File: src/rtl/t02_fetch.sv
// t02_fetch: single-outstanding instruction fetch stage.
// Issues one word read at a time, holds the result for decode under stall, and
// handles branch redirects that arrive before, with, or after the memory ack.
// Optional build macro: T02_FETCH_ALIGN_CHECK_EN adds a registered one-cycle
// fetch_err pulse on a misaligned redirect target; without it fetch_err is 0.
module t02_fetch #(
  parameter logic [31:0] RESET_PC  = 32'h0000_0000,
  parameter logic [31:0] NOP_INSTR = 32'h0000_0013
) (
  input  logic        clk,
  input  logic        nRst,
  output logic        mem_req,
  output logic [31:0] mem_addr,
  input  logic        mem_ack,
  input  logic [31:0] mem_rdata,
  input  logic        redirect_en,
  input  logic [31:0] redirect_pc,
  input  logic        stall,
  output logic [31:0] instruction,
  output logic [31:0] pc_out,
  output logic        instr_valid,
  output logic        fetch_err
);

  typedef enum logic [1:0] {StFetch, StValid, StFlush} state_e;

  state_e      state_q;
  logic [31:0] pc_q;
  logic [31:0] pc_out_q;
  logic [31:0] instr_q;
  logic [31:0] target_q;
  logic        valid_q;
  logic [31:0] redirect_tgt;

  // Targets are always word aligned; low bits are simply dropped.
  assign redirect_tgt = redirect_pc & 32'hFFFF_FFFC;

  // The request stays up in FLUSH so the address never changes before the ack.
  assign mem_req     = (state_q != StValid);
  assign mem_addr    = pc_q;
  assign instruction = instr_q;
  assign pc_out      = pc_out_q;
  assign instr_valid = valid_q;

  // Fetch FSM with registered pc, held instruction and flush target.
  always_ff @(posedge clk or negedge nRst) begin
    if (!nRst) begin
      state_q  <= StFetch;
      pc_q     <= RESET_PC;
      pc_out_q <= RESET_PC;
      instr_q  <= NOP_INSTR;
      target_q <= 32'h0;
      valid_q  <= 1'b0;
    end else begin
      unique case (state_q)
        StFetch: begin
          if (redirect_en && mem_ack) begin
            // Data belongs to the wrong path; drop it and refetch at once.
            pc_q <= redirect_tgt;
          end else if (redirect_en) begin
            target_q <= redirect_tgt;
            state_q  <= StFlush;
          end else if (mem_ack) begin
            instr_q  <= mem_rdata;
            pc_out_q <= pc_q;
            valid_q  <= 1'b1;
            pc_q     <= pc_q + 32'd4;
            state_q  <= StValid;
          end
        end
        StValid: begin
          if (redirect_en) begin
            valid_q <= 1'b0;
            instr_q <= NOP_INSTR;
            pc_q    <= redirect_tgt;
            state_q <= StFetch;
          end else if (!stall) begin
            valid_q <= 1'b0;
            instr_q <= NOP_INSTR;
            state_q <= StFetch;
          end
        end
        StFlush: begin
          // A newer redirect replaces the pending target, even on the ack cycle.
          if (mem_ack) begin
            pc_q    <= redirect_en ? redirect_tgt : target_q;
            state_q <= StFetch;
          end else if (redirect_en) begin
            target_q <= redirect_tgt;
          end
        end
        default: state_q <= StFetch;
      endcase
    end
  end

`ifdef T02_FETCH_ALIGN_CHECK_EN
  logic err_q;

  // One-cycle flag for a redirect whose target had nonzero low bits.
  always_ff @(posedge clk or negedge nRst) begin
    if (!nRst) begin
      err_q <= 1'b0;
    end else begin
      err_q <= redirect_en && (redirect_pc[1:0] != 2'b00);
    end
  end

  assign fetch_err = err_q;
`else
  assign fetch_err = 1'b0;
`endif

endmodule

File: config.mk
export PLATFORM = ihp-sg13g2
export DESIGN_NAME = t02_fetch
export DESIGN_NICKNAME = d
export VERILOG_FILES = /design/src/rtl/t02_fetch.sv
export SDC_FILE = /design/constraint.sdc
export NUM_CORES = 1
export LEC_CHECK = 0
export ABC_AREA = 0
export BUFFER_PORTS_ARGS = -buffer_cell sg13g2_buf_2
export CAP_MARGIN = 5
export CELL_PAD_IN_SITES_DETAIL_PLACEMENT = 1
export CELL_PAD_IN_SITES_GLOBAL_PLACEMENT = 2
export CORE_ASPECT_RATIO = 0.8
export CORE_MARGIN = 20
export CORE_UTILIZATION = 32
export DETAILED_ROUTE_END_ITERATION = 6
export PLACE_DENSITY = 0.84
export SLEW_MARGIN = 30
export SYNTH_ARGS = -nofsm -noshare
export SYNTH_HDL_FRONTEND = slang
export SYNTH_SLANG_ARGS = --single-unit
File: constraint.sdc
create_clock -name clk -period 1.2 [get_ports clk]
set_input_delay 0.12 -clock clk [delete_from_list [all_inputs] [get_ports clk]]
set_output_delay 0.12 -clock clk [all_outputs]
set_load 0.05 [all_outputs]
File: ihp-sg13g2_excerpts/config.mk
# Some lines of ihp-sg13g2/config.mk
# A value set with ?= is a default, which the design's own settings replace.
export DONT_USE_CELLS += \
sg13g2_lgcp_1 \
sg13g2_sighold \
sg13g2_slgcp_1 \
sg13g2_dfrbp_2
export IO_PLACER_V ?= Metal2
export IO_PLACER_H ?= Metal3
export MIN_ROUTING_LAYER    ?= Metal2
export MAX_ROUTING_LAYER    ?= Metal5
File: ihp-sg13g2_excerpts/tech.lef
# Some lines of ihp-sg13g2/lef/sg13g2_tech.lef
LAYER Metal1
  TYPE ROUTING ;
  DIRECTION HORIZONTAL ;
  PITCH 0.42 ;
  WIDTH 0.16 ;
END Metal1
LAYER Metal2
  TYPE ROUTING ;
  DIRECTION VERTICAL ;
  PITCH 0.48 ;
  WIDTH 0.20 ;
END Metal2
LAYER Metal3
  TYPE ROUTING ;
  DIRECTION HORIZONTAL ;
  PITCH 0.42 ;
  WIDTH 0.20 ;
END Metal3
LAYER Metal4
  TYPE ROUTING ;
  DIRECTION VERTICAL ;
  PITCH 0.48 ;
  WIDTH 0.20 ;
END Metal4
LAYER Metal5
  TYPE ROUTING ;
  DIRECTION HORIZONTAL ;
  PITCH 0.42 ;
  WIDTH 0.20 ;
END Metal5
# Some lines of ihp-sg13g2/lef/sg13g2_stdcell.lef
SITE CoreSite
  CLASS CORE ;
  SIZE 0.48 BY 3.78 ;
END CoreSite
File: ihp-sg13g2_excerpts/setRC.tcl
# Some lines of ihp-sg13g2/setRC.tcl
# Resistance in kohm and capacitance in pF, per um of wire. Final timing uses extracted values instead.
set_layer_rc -layer Metal2 -resistance 2.53519E-03 -capacitance 1.69121E-04
set_layer_rc -layer Metal3 -resistance 1.54329E-03 -capacitance 1.82832E-04
set_layer_rc -layer Metal4 -resistance 6.31424E-04 -capacitance 1.66454E-04
set_layer_rc -layer Metal5 -resistance 6.84051E-04 -capacitance 8.57431E-05
set_wire_rc -signal -resistance 2.07259E-03 -capacitance 1.73072E-04
set_wire_rc -clock -resistance 2.48603E-03 -capacitance 1.44812E-04
File: ihp-sg13g2_excerpts/cells.lib
/* Parts of the Liberty data used for synthesis and timing (excerpt, values as in the source).
   Cells: for some kinds of gate, the type with the most total area after synthesis (run 1). Some
   cells of the worst setup path after synthesis (run 1) are included. Delay tables are given for
   some arcs of that path, cut to the rows and columns near its slews and loads. Further tables are
   examples, with their first few index points only. Everything else is left out. */
/* ihp-sg13g2/lib/sg13g2_stdcell_typ_1p20V_25C.lib */
library (sg13g2_stdcell_typ_1p20V_25C) {
  delay_model : table_lookup;
  capacitive_load_unit (1,pf);
  leakage_power_unit : "1pW";
  time_unit : "1ns";
  voltage_unit : "1V";
  input_threshold_pct_fall : 50;
  input_threshold_pct_rise : 50;
  nom_temperature : 25;
  nom_voltage : 1.2;
  output_threshold_pct_fall : 50;
  output_threshold_pct_rise : 50;
  slew_lower_threshold_pct_fall : 20;
  slew_lower_threshold_pct_rise : 20;
  slew_upper_threshold_pct_fall : 80;
  slew_upper_threshold_pct_rise : 80;
  operating_conditions (sg13g2_stdcell_typ_1p20V_25C) {
    process : 1;
    temperature : 25;
    voltage : 1.2;
  }
  power_lut_template (POWER_7x7ds1) {
    variable_1 : input_transition_time;
    variable_2 : total_output_net_capacitance;
  }
  lu_table_template (TIMING_DELAY_7x7ds1) {
    variable_1 : input_net_transition;
    variable_2 : total_output_net_capacitance;
  }
  power_lut_template (passive_POWER_7x1ds1) {
    variable_1 : input_transition_time;
  }
  cell (sg13g2_a22oi_1) {
    area : 10.8486;
    cell_leakage_power : 138.865;
    pin (Y) {
      direction : "output";
      function : "!((A1*A2)+(B1*B2))";
    }
    pin (A1) {
      direction : "input";
      capacitance : 0.00310361;
    }
    pin (A2) {
      direction : "input";
      capacitance : 0.00309569;
    }
    pin (B1) {
      direction : "input";
      capacitance : 0.00303787;
    }
    pin (B2) {
      direction : "input";
      capacitance : 0.00301539;
    }
  }
  cell (sg13g2_buf_2) {
    area : 9.072;
    pin (X) {
      direction : "output";
      function : "A";
      timing () {
        related_pin : "A";
        timing_sense : positive_unate;
        timing_type : combinational;
        cell_fall (TIMING_DELAY_7x7ds1) {
          index_1 ("0.0186, 0.0966, 0.174");
          index_2 ("0.001, 0.0468, 0.078");
          values ( \
            "0.0610477, 0.122568, 0.157706", \
            "0.0973287, 0.160149, 0.195372", \
            "0.121182, 0.185907, 0.221283" \
          );
        }
      }
    }
    pin (A) {
      direction : "input";
      capacitance : 0.00261926;
    }
  }
  cell (sg13g2_dfrbpq_1) {
    area : 48.9888;
    cell_leakage_power : 510.516;
    pin (Q) {
      direction : "output";
      function : "IQ";
      timing () {
        related_pin : "CLK";
        timing_sense : non_unate;
        timing_type : rising_edge;
        cell_rise (TIMING_DELAY_7x7ds1) {
          index_1 ("0.0186, 0.0966, 0.174");
          index_2 ("0.0234, 0.039, 0.0648");
          values ( \
            "0.221556, 0.264872, 0.336742", \
            "0.259702, 0.303134, 0.374646", \
            "0.28525, 0.328671, 0.400172" \
          );
        }
      }
    }
    pin (CLK) {
      direction : "input";
      capacitance : 0.00276968;
      internal_power () {
        rise_power (passive_POWER_7x1ds1) {
          index_1 ("0.0186, 0.0966, 0.174");
          values ( \
            "0.0110468, 0.0106605, 0.0106869" \
          );
        }
      }
    }
    pin (D) {
      direction : "input";
      capacitance : 0.00141962;
    }
    pin (RESET_B) {
      direction : "input";
      capacitance : 0.00508666;
    }
    ff (IQ,IQN) {
      clear : "RESET_B'";
      clocked_on : "CLK";
      next_state : "D";
    }
  }
  cell (sg13g2_mux2_1) {
    area : 18.144;
    cell_leakage_power : 246.339;
    pin (X) {
      direction : "output";
      function : "(!S*A0)+(S*A1)";
      internal_power () {
        related_pin : "S";
        rise_power (POWER_7x7ds1) {
          index_1 ("0.0186, 0.0966");
          index_2 ("0.001, 0.0234, 0.039");
          values ( \
            "0.00907677, 0.00945737, 0.00948487", \
            "0.00898543, 0.00934673, 0.00940513" \
          );
        }
      }
    }
    pin (A0) {
      direction : "input";
      capacitance : 0.00278055;
    }
    pin (A1) {
      direction : "input";
      capacitance : 0.00288461;
    }
    pin (S) {
      direction : "input";
      capacitance : 0.00505031;
    }
  }
  cell (sg13g2_nand2_1) {
    area : 7.2576;
    cell_leakage_power : 81.2456;
    pin (Y) {
      direction : "output";
      function : "!(A*B)";
    }
    pin (A) {
      direction : "input";
      capacitance : 0.00288593;
    }
    pin (B) {
      direction : "input";
      capacitance : 0.00297812;
    }
  }
  cell (sg13g2_nand3_1) {
    area : 9.072;
    pin (Y) {
      direction : "output";
      function : "!(A*B*C)";
      timing () {
        related_pin : "C";
        timing_sense : negative_unate;
        timing_type : combinational;
        cell_fall (TIMING_DELAY_7x7ds1) {
          index_1 ("0.0186, 0.0966, 0.174");
          index_2 ("0.001, 0.0234, 0.039");
          values ( \
            "0.0571511, 0.192513, 0.285443", \
            "0.0828929, 0.223763, 0.317191", \
            "0.099889, 0.250183, 0.344842" \
          );
        }
      }
    }
    pin (A) {
      direction : "input";
      capacitance : 0.00287977;
    }
    pin (B) {
      direction : "input";
      capacitance : 0.00300949;
    }
    pin (C) {
      direction : "input";
      capacitance : 0.00297917;
    }
  }
  cell (sg13g2_nor4_1) {
    area : 10.8864;
    pin (Y) {
      direction : "output";
      function : "!(A+B+C+D)";
      timing () {
        related_pin : "B";
        timing_sense : negative_unate;
        timing_type : combinational;
        cell_rise (TIMING_DELAY_7x7ds1) {
          index_1 ("0.0186, 0.0966, 0.174");
          index_2 ("0.001, 0.0234");
          values ( \
            "0.110973, 0.377816", \
            "0.136035, 0.404107", \
            "0.152795, 0.425111" \
          );
        }
      }
    }
    pin (A) {
      direction : "input";
      capacitance : 0.00298675;
    }
    pin (B) {
      direction : "input";
      capacitance : 0.003003;
    }
    pin (C) {
      direction : "input";
      capacitance : 0.00297233;
    }
    pin (D) {
      direction : "input";
      capacitance : 0.00283259;
    }
  }
  cell (sg13g2_o21ai_1) {
    area : 9.072;
    cell_leakage_power : 126.64;
    pin (Y) {
      direction : "output";
      function : "!((A1+A2)*B1)";
    }
    pin (A1) {
      direction : "input";
      capacitance : 0.00337155;
    }
    pin (A2) {
      direction : "input";
      capacitance : 0.0033406;
    }
    pin (B1) {
      direction : "input";
      capacitance : 0.00320963;
    }
  }
}
# The excerpt's cells in the synthesized netlist (run 1)
# synth_cells_by_type
cell	count	area_um2
dfrbpq_1	131	6417.5
mux2_1	51	925.3
o21ai_1	68	616.9
a22oi_1	43	466.5
nand2_1	45	326.6
nand3_1	13	117.9
buf_2	12	108.9
nor4_1	4	43.5
other types (20)	283	2507.5
total	650	11530.7

# Worst setup path after synthesis (run 1), arc by arc
# Ideal clock, no wire load.
# synth_path_start
path_kind	register to register
launch_clk_at_ns	0.0000
# synth_path_arcs
cell	pins	edges	in_slew_ns	output_load_pF	cell_delay_ns	t_out_ns
dfrbpq_1	CLK->Q	rise->rise	0.0000	0.0527	0.2938	0.2938
buf_2	A->X	rise->rise	0.2204	0.0238	0.1650	0.4588
nand4_1	A->Y	rise->fall	0.0653	0.0026	0.0857	0.5445
buf_2	A->X	fall->fall	0.1004	0.0168	0.1203	0.6648
nor4_1	B->Y	fall->rise	0.0409	0.0058	0.1750	0.8398
buf_2	A->X	rise->rise	0.1765	0.0291	0.1629	1.0027
and2_1	A->X	rise->rise	0.0736	0.0097	0.1160	1.1187
nand3_1	C->Y	rise->fall	0.0536	0.0030	0.0808	1.1994
a221oi_1	B2->Y	fall->rise	0.0900	0.0014	0.1375	1.3369
# synth_capture
arrival_time_ns	1.3369
required_time_ns	1.0612
slack_ns	-0.2757

==> reports/summary.txt, run 1 <==
initial antenna violation count: 0
worst slew pin tran: 0.277 ns
Leak Pwr: 1180 nW
GP Congestion: 0.550
CP startpoint: mem_addr[9]$_DFFE_PN0P_
first-pass GRT wire length: 49.7 mm
internal power: 12.9 mW
RSZ-0062 raised after global routing: true
Clk pwr share: 0.316
Flop pwr share: 0.433
count of cell types in the netlist: 28
TritonCTS clock tree: done
Clock transition at path regs: 0.02 ns
switching portion of total power: 0.280
crit path DAT: 1.54 ns
Placeable Area: 35200 µm²
drt first-iter violations: 264
post-layout minimum cycle time: 1.30 ns
Hold Path Depth: 4
I/O Pins: 168
Site Rows: 44
synthesized flop and latch total: 131
PnR worst setup slack: -0.0961 ns
worst clock skew: 0.0153 ns
number of fill cells: 2352
Residual DRC: 0
Slew headroom: 0.889
pwr/cell area: 1050 nW/µm²
Ant. Diodes: 0
routed vias/inst: 5.88
Final Setup Violations: 14
status: finished with violations
Placed Cells incl. Taps: 914
Final Hold Viols: 0
Cell Area, Synth: 11500 µm²
CP required: 1.44 ns
Buffers on Ports: 164
combinational group share of total power: 0.251
chip height: 210 µm
final WL: 33.1 mm
htree depth: 5
CTS sink count: 131
drt first pass iters: 4
tapcells inserted: 0
crit path kind: flop to flop
largest net degree at the start of global routing: 17
hold_sp: mem_ack
Fmax: 772 MHz
Reg2Reg Depth: 10
fin nets: 1121
pins over their fanout limit: 1
NetSw: 5.01 mW
vias in the first global route: 6776
wire per inst: 31.2 µm
Worst Path Max Fanout: 5
routed via count: 6229
Syn Nets: 719
Final Cycle Share: 1.08
MaxCap Viol Count: 0
initial core utilization: 0.328
CP Capture Type: flop
worst ir drop on vdd: 38.3 mV
Clock Tree Root: buf_8
failing checks: fanout limit, setup timing
total track usage: 0.0817
clock buffer depth: 3
reg2reg start: mem_addr[9]$_DFFE_PN0P_
HP Class: primary input to flop
chip width: 252 µm
DIE AREA: 52900 µm²
post-route insts no fill: 1060
GR Overflow Total: 0
Pwr Total: 17.9 mW
worst skew pair latency: 0.37 ns
Pins Over Slew Limit: 0
cells after synthesis: 650
Syn-to-layout area delta: 48.1%
DRT antenna net count: 0
share of cells above drive strength 1: 0.303
register area share after synthesis: 0.557
Yosys warnings: 1
number of CTS-inserted buffers: 49
Worst setup SP type: flop
post-DP HPWL: 24.4 mm
Mean Syn Cell Area: 17.7 µm²
layout by cell type, fill, tap and decap left out, types with 6 or more instances in the layout:
cell / synthesis / final
a21o_1: 7 / 6
and3_1: 7 / 7
and2_1: 10 / 7
buf_8: 0 / 49
a22oi_1: 43 / 43
a21oi_1: 33 / 30
nand2b_1: 28 / 27
buf_1: 39 / 110
o21ai_1: 68 / 68
buf_4: 1 / 18
nand4_1: 11 / 11
inv_1: 53 / 56
buf_16: 0 / 16
nor3_1: 11 / 8
nor2_1: 41 / 40
buf_2: 12 / 203
dlygate4sd3_1: 0 / 63
a221oi_1: 27 / 27
mux2_1: 51 / 51
dfrbpq_2: 0 / 17
dfrbpq_1: 131 / 114
nand3_1: 13 / 13
nand2_1: 45 / 45
layout make-up:
class | instances | area (µm²) | share of cell area
multi-input cells | 413 | 4510 | 0.264
inverters | 53 | 288 | 0.0169
tie cells | 1 | 7.26 | 0.000425
flip-flops and latches | 131 | 6450 | 0.378
repair buffers | 403 | 4260 | 0.249
clock inverters | 3 | 16.3 | 0.000956
clock buffers | 56 | 1550 | 0.0911
power by group through the flow:
stage               clock, mW  combinational [mW]  sequential (mW)
global route             5.96                4.82             7.86
global placement            0                4.21             7.77
CTS                      5.71                4.43             7.76
finish                   5.66                4.49             7.76
floorplan                   0                1.19             9.26
detailed placement          0                4.27             7.79
critical path, stage by stage (launching register included):
cell	delay [ns]
dfrbpq_2	0.18
nand4_1	0.14
buf_4	0.13
buf_8	0.08
nor3_2	0.12
buf_2	0.14
buf_1	0.10
buf_8	0.09
nand3_1	0.08
a21oi_1	0.09
a21oi_1	0.04
sequential cells by signal (all words and copies together), names as in the netlist:
register	count
state_q	2
target_q	32
instruction	32
mem_addr	32
instr_valid	1
pc_out	32
final timing paths:
path	end	slack (ns)
hold / removal	state_q[1]$_DFFE_PN0P_	0.08
setup / recovery	mem_addr[15]$_DFFE_PN0P_	-0.1
hold reg to reg	target_q[0]$_DFFE_PN0P_	0.27
setup reg to reg	mem_addr[15]$_DFFE_PN0P_	-0.1
min in group asynchronous	target_q[10]$_DFFE_PN0P_	0.12
max in group asynchronous	instruction[28]$_DFFE_PN0P_	0.73
cells in the mapped netlist (all sizes together):
| master | number | area share |
|---|---|---|
| o21ai | 68 | 0.054 |
| xor2 | 1 | 0.0013 |
| dfrbpq | 131 | 0.56 |
| nand3 | 13 | 0.010 |
| nand3b | 2 | 0.0022 |
| nand4 | 11 | 0.010 |
| buf | 52 | 0.035 |
| mux2 | 51 | 0.080 |
| nor4 | 4 | 0.0038 |
| nor2 | 41 | 0.026 |
| nor2b | 3 | 0.0024 |
| a22oi | 43 | 0.040 |
| and3 | 7 | 0.0077 |
| and4 | 5 | 0.0063 |
| nor3 | 12 | 0.010 |
| or4 | 1 | 0.0013 |
| and2 | 10 | 0.0079 |
| inv | 53 | 0.025 |
| a221oi | 27 | 0.034 |
| or3 | 1 | 0.0011 |
| a21o | 7 | 0.0077 |
| nand2b | 28 | 0.022 |
| tielo | 1 | 0.00063 |
| a21oi | 33 | 0.026 |
| nand2 | 45 | 0.028 |
per-layer routing:
metal | wire length (µm) | share of wire | GRT usage
Metal2 | 17700 | 0.54 | 0.197
Metal3 | 14700 | 0.44 | 0.136
Metal4 | 593 | 0.018 | 0
Metal5 | 37 | 0.0011 | 0
cell families after synthesis:
| group | synth area share |
|---|---|
| buffers and inverters | 0.0603 |
| DFF | 0.557 |
| other | 0.000629 |
| muxes | 0.0803 |
| and+or+nand+nor | 0.139 |
| xor gates and xnor gates | 0.00126 |
| AOI/OAI and AO/OA | 0.162 |
stage by stage:
step / utilization / setup slack [ns] / hold WS (ns) / setup TNS (ns) / area (µm²)
finish: 0.485 / -0.0961 / 0.0778 / -0.617 / 17100
floorplan: - / -0.156 / 0.201 / -0.712 / 11700
detailed placement: 0.399 / -0.0566 / 0.265 / -0.411 / 14100
CTS: 0.475 / -0.0263 / 0.0622 / -0.0628 / 16700
global route: 0.485 / -0.162 / 0.0489 / -2.11 / 17100
global placement: 0.399 / -0.0237 / 0.263 / -0.0798 / 14100
repair_timing:
item                                    CTS  global route
hold buffers                             63             0
endpoints found under the setup margin   16            64
hold endpoints to repair                 63             0
setup buffers                             5            20
resized for setup                         7            37
pin swaps                                 9            30
Note: power is estimated with default switching activity, not from simulation.
==> run 2, diff against run 1 <==
--- a/config.mk
+++ b/config.mk
@@ -14,7 +14,7 @@
 export CORE_MARGIN = 20
 export CORE_UTILIZATION = 32
 export DETAILED_ROUTE_END_ITERATION = 6
-export PLACE_DENSITY = 0.84
+export PLACE_DENSITY = 0.79
 export SLEW_MARGIN = 30
 export SYNTH_ARGS = -nofsm -noshare
 export SYNTH_HDL_FRONTEND = slang
==> run 2 against run 1 <==
The run still ends with fanout limit, setup timing unresolved. Combinational power is essentially flat. Cell area grew 0.47%. Total power is essentially flat. Die area is the same. Critical path type unchanged. Highest routed layer is now Metal4.
==> reports/summary.txt, run 2 (synthesis results as in run 1) <==
status: finished with violations
failing checks: fanout limit, setup timing
wire per inst: 31.5 µm (+1.0%)
HP Class: primary input to flop
Layout Utilization: 0.487 (+0.00227)
final WL: 33.2 mm (+0.53%)
WHS: 0.0589 ns (-0.0189 ns)
DRT antenna net count: 0 (unchanged)
Reg2Reg Depth: 8 (-2)
DIE AREA: 52900 µm² (unchanged)
worst slew pin tran: 0.282 ns (+0.00531 ns)
worst ir drop on vdd: 29.4 mV (-23%)
initial antenna violation count: 0 (unchanged)
Leak Pwr: 1180 nW (about the same)
Slowest cell on crit path: dfrbpq_2
Ant. Diodes: 0 (unchanged)
switching portion of total power: 0.279 (-0.000967)
Final Setup Violations: 4 (-10)
tapcells inserted: 0 (unchanged)
internal power: 12.9 mW (+0.10%)
register area: 6450 µm² (unchanged)
Worst setup SP type: flop
Site Rows: 44 (unchanged)
first-pass GRT wire length: 49.6 mm (-0.28%)
Clock transition at path regs: 0.03 ns (about the same)
number of CTS-inserted buffers: 49 (unchanged)
pwr/cell area: 1040 nW/µm² (-0.50%)
Final Cycle Share: 1.01 (-0.0686)
total track usage: 0.0814 (-0.000323)
reg2reg start: mem_addr[5]$_DFFE_PN0P_
Buffers on Ports: 164 (unchanged)
vias in the first global route: 6708 (-1.0%)
TritonCTS clock tree: done
worst path cell trace: nand4_1 -> buf_2 -> nor3_2 -> buf_2 -> buf_2 -> nand4_1 -> and3_1 -> a221oi_1
GR Layer Usage Metal3: 0.124 (-0.0117)
chip width: 252 µm (unchanged)
worst clock skew: 0.0151 ns (-0.000180 ns)
r2r endpoint: mem_addr[26]$_DFFE_PN0P_
NetSw: 4.99 mW (-0.38%)
MaxCap Viol Count: 0 (unchanged)
Metal4 usage in global routing: 0 (unchanged)
combinational group share of total power: 0.250 (about the same)
initial core utilization: 0.328 (unchanged)
Setup TNS Final: -0.0215 ns (+0.596 ns)
GP Congestion: 0.531 (-3.4%)
CP most frequent cell: buf_2
routed via count: 6158 (-1.1%)
Multi-input gate area: 4510 µm² (about the same)
Slew headroom: 0.887 (-0.00212)
post-DP HPWL: 24.7 mm (+1.0%)
Worst Path Max Fanout: 4 (-1)
Clk pwr share: 0.315 (about the same)
Residual DRC: 0 (unchanged)
htree depth: 5 (unchanged)
drt first pass iters: 4 (unchanged)
fin area: 17200 µm² (+0.47%)
number of fill cells: 2327 (-1.1%)
drt first-iter violations: 274 (+3.8%)
largest net degree at the start of global routing: 17 (unchanged)
chip height: 210 µm (unchanged)
routed vias/inst: 5.84 (-0.67%)
GR Overflow Total: 0 (unchanged)
Placeable Area: 35200 µm² (unchanged)
Final Hold Viols: 0 (unchanged)
hold_sp: redirect_en
Flop pwr share: 0.434 (about the same)
CP required: 1.42 ns (-0.02 ns)
Hold Path Depth: 3 (-1)
Post-DP Area: 14200 µm² (+1.2%)
Fmax: 824 MHz (+6.8%)
fin nets: 1118 (-0.27%)
most frequent cells in the layout: 196 x buf_2, 114 x dfrbpq_1, 105 x buf_1
Pins Over Slew Limit: 0 (unchanged)
I/O Pins: 168 (unchanged)
GRT Max-Usage Layer: Metal2
Syn-to-layout area delta: 48.8%
clock buffer depth: 3 (unchanged)
worst skew pair latency: 0.37 ns (about the same)
CP Capture Type: flop
share of cells above drive strength 1: 0.306 (+0.00333)
Largest stage delay, worst path: 0.18 ns (about the same)
post-layout minimum cycle time: 1.21 ns (-0.0823 ns)
CTS sink count: 131 (unchanged)
crit path DAT: 1.44 ns (-0.10 ns)
Clock Tree Root: buf_8
most common cell after layout, fill and taps aside: buf_2
pins over their fanout limit: 1 (unchanged)
Endpoint, Worst Hold: state_q[0]$_DFFE_PN0P_
PnR worst setup slack: -0.0138 ns (+0.0823 ns)
GR Layer Usage Metal2: 0.211 (+0.0136)
RSZ-0062 raised after global routing: true
R2R Setup Slk: -0.01 ns (+0.08 ns)
crit path kind: flop to flop
## run 2: per-layer routing
metal | wire length (µm) | part of all wire | vias to the layer above
Metal2 | 19200 | 0.58 | 2888
Metal3 | 13800 | 0.41 | 48
Metal5 | 0 | 0 | -
Metal4 | 263 | 0.0079 | 0
Metal1 | - | - | 3222
## run 2: timing repair
item	in CTS	in global routing
setup endpoints to repair	46	61
gates resized for setup	6	31
pin swaps	4	23
setup buffers	2	20
hold buffers	63	0
endpoints found under the hold margin	63	0
## run 2: metrics by stage
stage / power [mW] / instances / worst slack [ns]
4_1_cts: 17.9 / 1036 / -0.00863
6_report: 17.9 / 1055 / -0.0138
3_5_place_dp: 12.1 / 914 / -0.101
2_1_floorplan: 10.5 / 650 / -0.156
5_1_grt: 18.6 / 1055 / -0.104
3_3_place_gp: 12.0 / 914 / -0.0461
## run 2: power by group through the flow
stage | registers, mW | logic [mW] | clock network (mW)
floorplan | 9.26 | 1.19 | 0
global placement | 7.79 | 4.24 | 0
detailed placement | 7.80 | 4.30 | 0
CTS | 7.77 | 4.45 | 5.70
global route | 7.87 | 4.81 | 5.94
finish | 7.77 | 4.48 | 5.65
## run 2: final cells by class
| cell class | count | area share |
|---|---|---|
| clock buffers | 54 | 0.0898 |
| clock inverters | 3 | 0.000952 |
| inverters | 53 | 0.0168 |
| multi-input cells | 413 | 0.263 |
| flip-flops and latches | 131 | 0.376 |
| tie cells | 1 | 0.000423 |
| repair buffers | 400 | 0.253 |
## run 2: critical path, delay by kind of cell, from the launching register on
| family | cells | cell delay [ns] |
|---|---|---|
| flip-flops | 1 | 0.18 |
| AND/OR/NAND/NOR | 4 | 0.47 |
| AO/OA/AOI/OAI | 1 | 0.07 |
| buffers and inverters | 3 | 0.34 |
## run 2: how the worst max path moves through the flow
stage / startpoint / to / slack, ns
after detailed placement: mem_ack / instruction[20]$_DFFE_PN0P_ / -0.10
after global placement: mem_ack / instruction[21]$_DFFE_PN0P_ / -0.05
after global routing: mem_addr[8]$_DFFE_PN0P_ / mem_addr[26]$_DFFE_PN0P_ / -0.10
after floorplan: mem_addr[6]$_DFFE_PN0P_ / mem_addr[30]$_DFFE_PN0P_ / -0.16
final: mem_addr[5]$_DFFE_PN0P_ / mem_addr[26]$_DFFE_PN0P_ / -0.01
after CTS: mem_addr[3]$_DFFE_PN0P_ / mem_addr[23]$_DFFE_PN0P_ / -0.009
==> run 3, diff against run 2 <==
--- a/config.mk
+++ b/config.mk
@@ -14,7 +14,7 @@
 export CORE_MARGIN = 20
 export CORE_UTILIZATION = 32
 export DETAILED_ROUTE_END_ITERATION = 6
-export PLACE_DENSITY = 0.79
+export PLACE_DENSITY = 0.82
 export SLEW_MARGIN = 30
 export SYNTH_ARGS = -nofsm -noshare
 export SYNTH_HDL_FRONTEND = slang
==> run 3 against run 2 <==
The flow still finishes with violations (fanout limit, setup timing). Via count is 0.44% higher. Clock skew is 0.0034 ns lower. Combinational power hardly changed. Die area stayed put. First-iteration DRC count is 11% lower. Sequential power hardly changed. Critical path type unchanged.
==> reports/summary.txt, run 3 (synthesis results as in run 1) <==
status: finished with violations
failing checks: fanout limit, setup timing
share of cells above drive strength 1: 0.300 (-0.00578)
routed via count: 6185 (+0.44%)
worst path cell trace: nand4_1 -> buf_4 -> nor3_2 -> buf_2 -> buf_1 -> nand4_1 -> a221oi_1
CTS sink count: 131 (unchanged)
Syn-to-layout area delta: 48.8% (about the same)
Post-DP Area: 14200 µm² (-0.56%)
GR Overflow Total: 0 (unchanged)
post-DP HPWL: 24.8 mm (+0.74%)
vias in the first global route: 6871 (+2.4%)
MaxCap Viol Count: 0 (unchanged)
Buffers on Ports: 164 (unchanged)
Site Rows: 44 (unchanged)
post-route insts no fill: 1062 (+0.66%)
Final Hold Viols: 0 (unchanged)
max layer used: Metal4
register area: 6450 µm² (unchanged)
initial antenna violation count: 0 (unchanged)
largest net degree at the start of global routing: 17 (unchanged)
chip height: 210 µm (unchanged)
most frequent cells in the layout: 192 x buf_2, 120 x buf_1, 114 x dfrbpq_1
Setup TNS Final: -0.232 ns (-0.210 ns)
crit path DAT: 1.47 ns (+0.03 ns)
worst skew pair latency: 0.37 ns (about the same)
RSZ-0062 raised after global routing: true
total track usage: 0.0821 (+0.000683)
drt first pass iters: 4 (unchanged)
Worst setup SP type: flop
Leak Pwr: 1170 nW (-0.37%)
pwr/cell area: 1050 nW/µm² (+0.44%)
crit path kind: flop to flop
number of CTS-inserted buffers: 49 (unchanged)
Placed Cells incl. Taps: 914 (unchanged)
Slew headroom: 0.887 (about the same)
most common cell after layout, fill and taps aside: buf_2
tapcells inserted: 0 (unchanged)
Fmax: 794 MHz (-3.6%)
Metal4 WL: 258 µm (-1.9%)
pins over their fanout limit: 1 (unchanged)
CP most frequent cell: nand4_1
WHS: 0.0679 ns (+0.00898 ns)
number of fill cells: 2339 (+0.52%)
fin area: 17200 µm² (about the same)
htree depth: 5 (unchanged)
DIE AREA: 52900 µm² (unchanged)
post-layout minimum cycle time: 1.26 ns (+0.0451 ns)
Pwr Total: 18.0 mW (+0.45%)
Layout Utilization: 0.487 (about the same)
clock buffer depth: 3 (unchanged)
HP Class: primary input to flop
Clock Tree Root: buf_8
CP required: 1.42 ns (about the same)
Clock transition at path regs: 0.03 ns (about the same)
routed vias/inst: 5.82 (-0.22%)
Placeable Area: 35200 µm² (unchanged)
GP Congestion: 0.551 (+3.7%)
Pins Over Slew Limit: 0 (unchanged)
Largest stage delay, worst path: 0.19 ns (about the same)
fin nets: 1124 (+0.54%)
worst clock skew: 0.0117 ns (-0.00342 ns)
routed length on Metal2: 18.4 mm (-4.0%)
CP Capture Type: flop
buffers and inverters on the worst path: 3 (unchanged)
Ant. Diodes: 0 (unchanged)
PnR worst setup slack: -0.0589 ns (-0.0451 ns)
Place WS: -0.0490 ns (+0.0522 ns)
Worst Path Max Fanout: 6 (+2)
cell family with most CP delay: simple AND/OR/NAND/NOR gates
DRT antenna net count: 0 (unchanged)
final WL: 33.4 mm (+0.44%)
Final Cycle Share: 1.05 (+0.0376)
wire per inst: 31.4 µm (-0.22%)
first-pass GRT wire length: 50.2 mm (+1.4%)
TritonCTS clock tree: done
worst ir drop on vdd: 12.0 mV (-59%)
chip width: 252 µm (unchanged)
WL Metal3: 14.7 mm (+6.7%)
I/O Pins: 168 (unchanged)
initial core utilization: 0.328 (unchanged)
Multi-input gate area: 4540 µm² (+0.81%)
Final Setup Violations: 7 (+3)
Residual DRC: 0 (unchanged)
drt first-iter violations: 244 (-11%)
Slowest cell on crit path: a221oi_1
worst slew pin tran: 0.283 ns (+0.000681 ns)
[run 3: final timing paths]
check / from / to / slack [ns] / cells after the start
max in group asynchronous: nRst / instruction[11]$_DFFE_PN0P_ / 0.74 / 3
setup / recovery: mem_addr[8]$_DFFE_PN0P_ / mem_addr[23]$_DFFE_PN0P_ / -0.06 / 7
hold reg to reg: target_q[1]$_DFFE_PN0P_ / target_q[1]$_DFFE_PN0P_ / 0.28 / 1
setup reg to reg: mem_addr[8]$_DFFE_PN0P_ / mem_addr[23]$_DFFE_PN0P_ / -0.06 / 7
min in group asynchronous: nRst / mem_addr[12]$_DFFE_PN0P_ / 0.11 / 2
hold / removal: redirect_en / state_q[0]$_DFFE_PN0P_ / 0.07 / 3
[run 3: area by class of cell]
| type | count | share of cell area |
|---|---|---|
| clock buffers | 55 | 0.0902 |
| clock inverters | 3 | 0.000952 |
| inverters | 53 | 0.0168 |
| multi-input cells | 413 | 0.265 |
| flip-flops and latches | 131 | 0.376 |
| tie cells | 1 | 0.000423 |
| repair buffers | 406 | 0.251 |
[run 3: routing by layer]
| metal | up-vias | GRT usage |
|---|---|---|
| Metal1 | 3229 | - |
| Metal2 | 2890 | 0.201 |
| Metal3 | 66 | 0.135 |
| Metal4 | 0 | 0 |
| Metal5 | - | 0 |
[run 3: repair_timing]
action	CTS	global route
endpoints found under the setup margin	26	62
hold endpoints to repair	63	0
setup buffers	9	20
hold buffers	63	0
pin swaps	7	30
gates resized for setup	7	33
[run 3: worst register-to-register path: stages (launching register included)]
cell and delay (ns):
dfrbpq_2 0.18, nand4_1 0.13, buf_4 0.12, nor3_2 0.13, buf_2 0.14, buf_1 0.08
nand4_1 0.13, a221oi_1 0.19
[run 3: power breakdown]
part	total, mW	switching, mW	internal, mW
Sequential	7.78	0.411	7.37
Clock	5.69	1.68	4.01
Combinational	4.51	2.98	1.53
Total	18.0	5.07	12.9
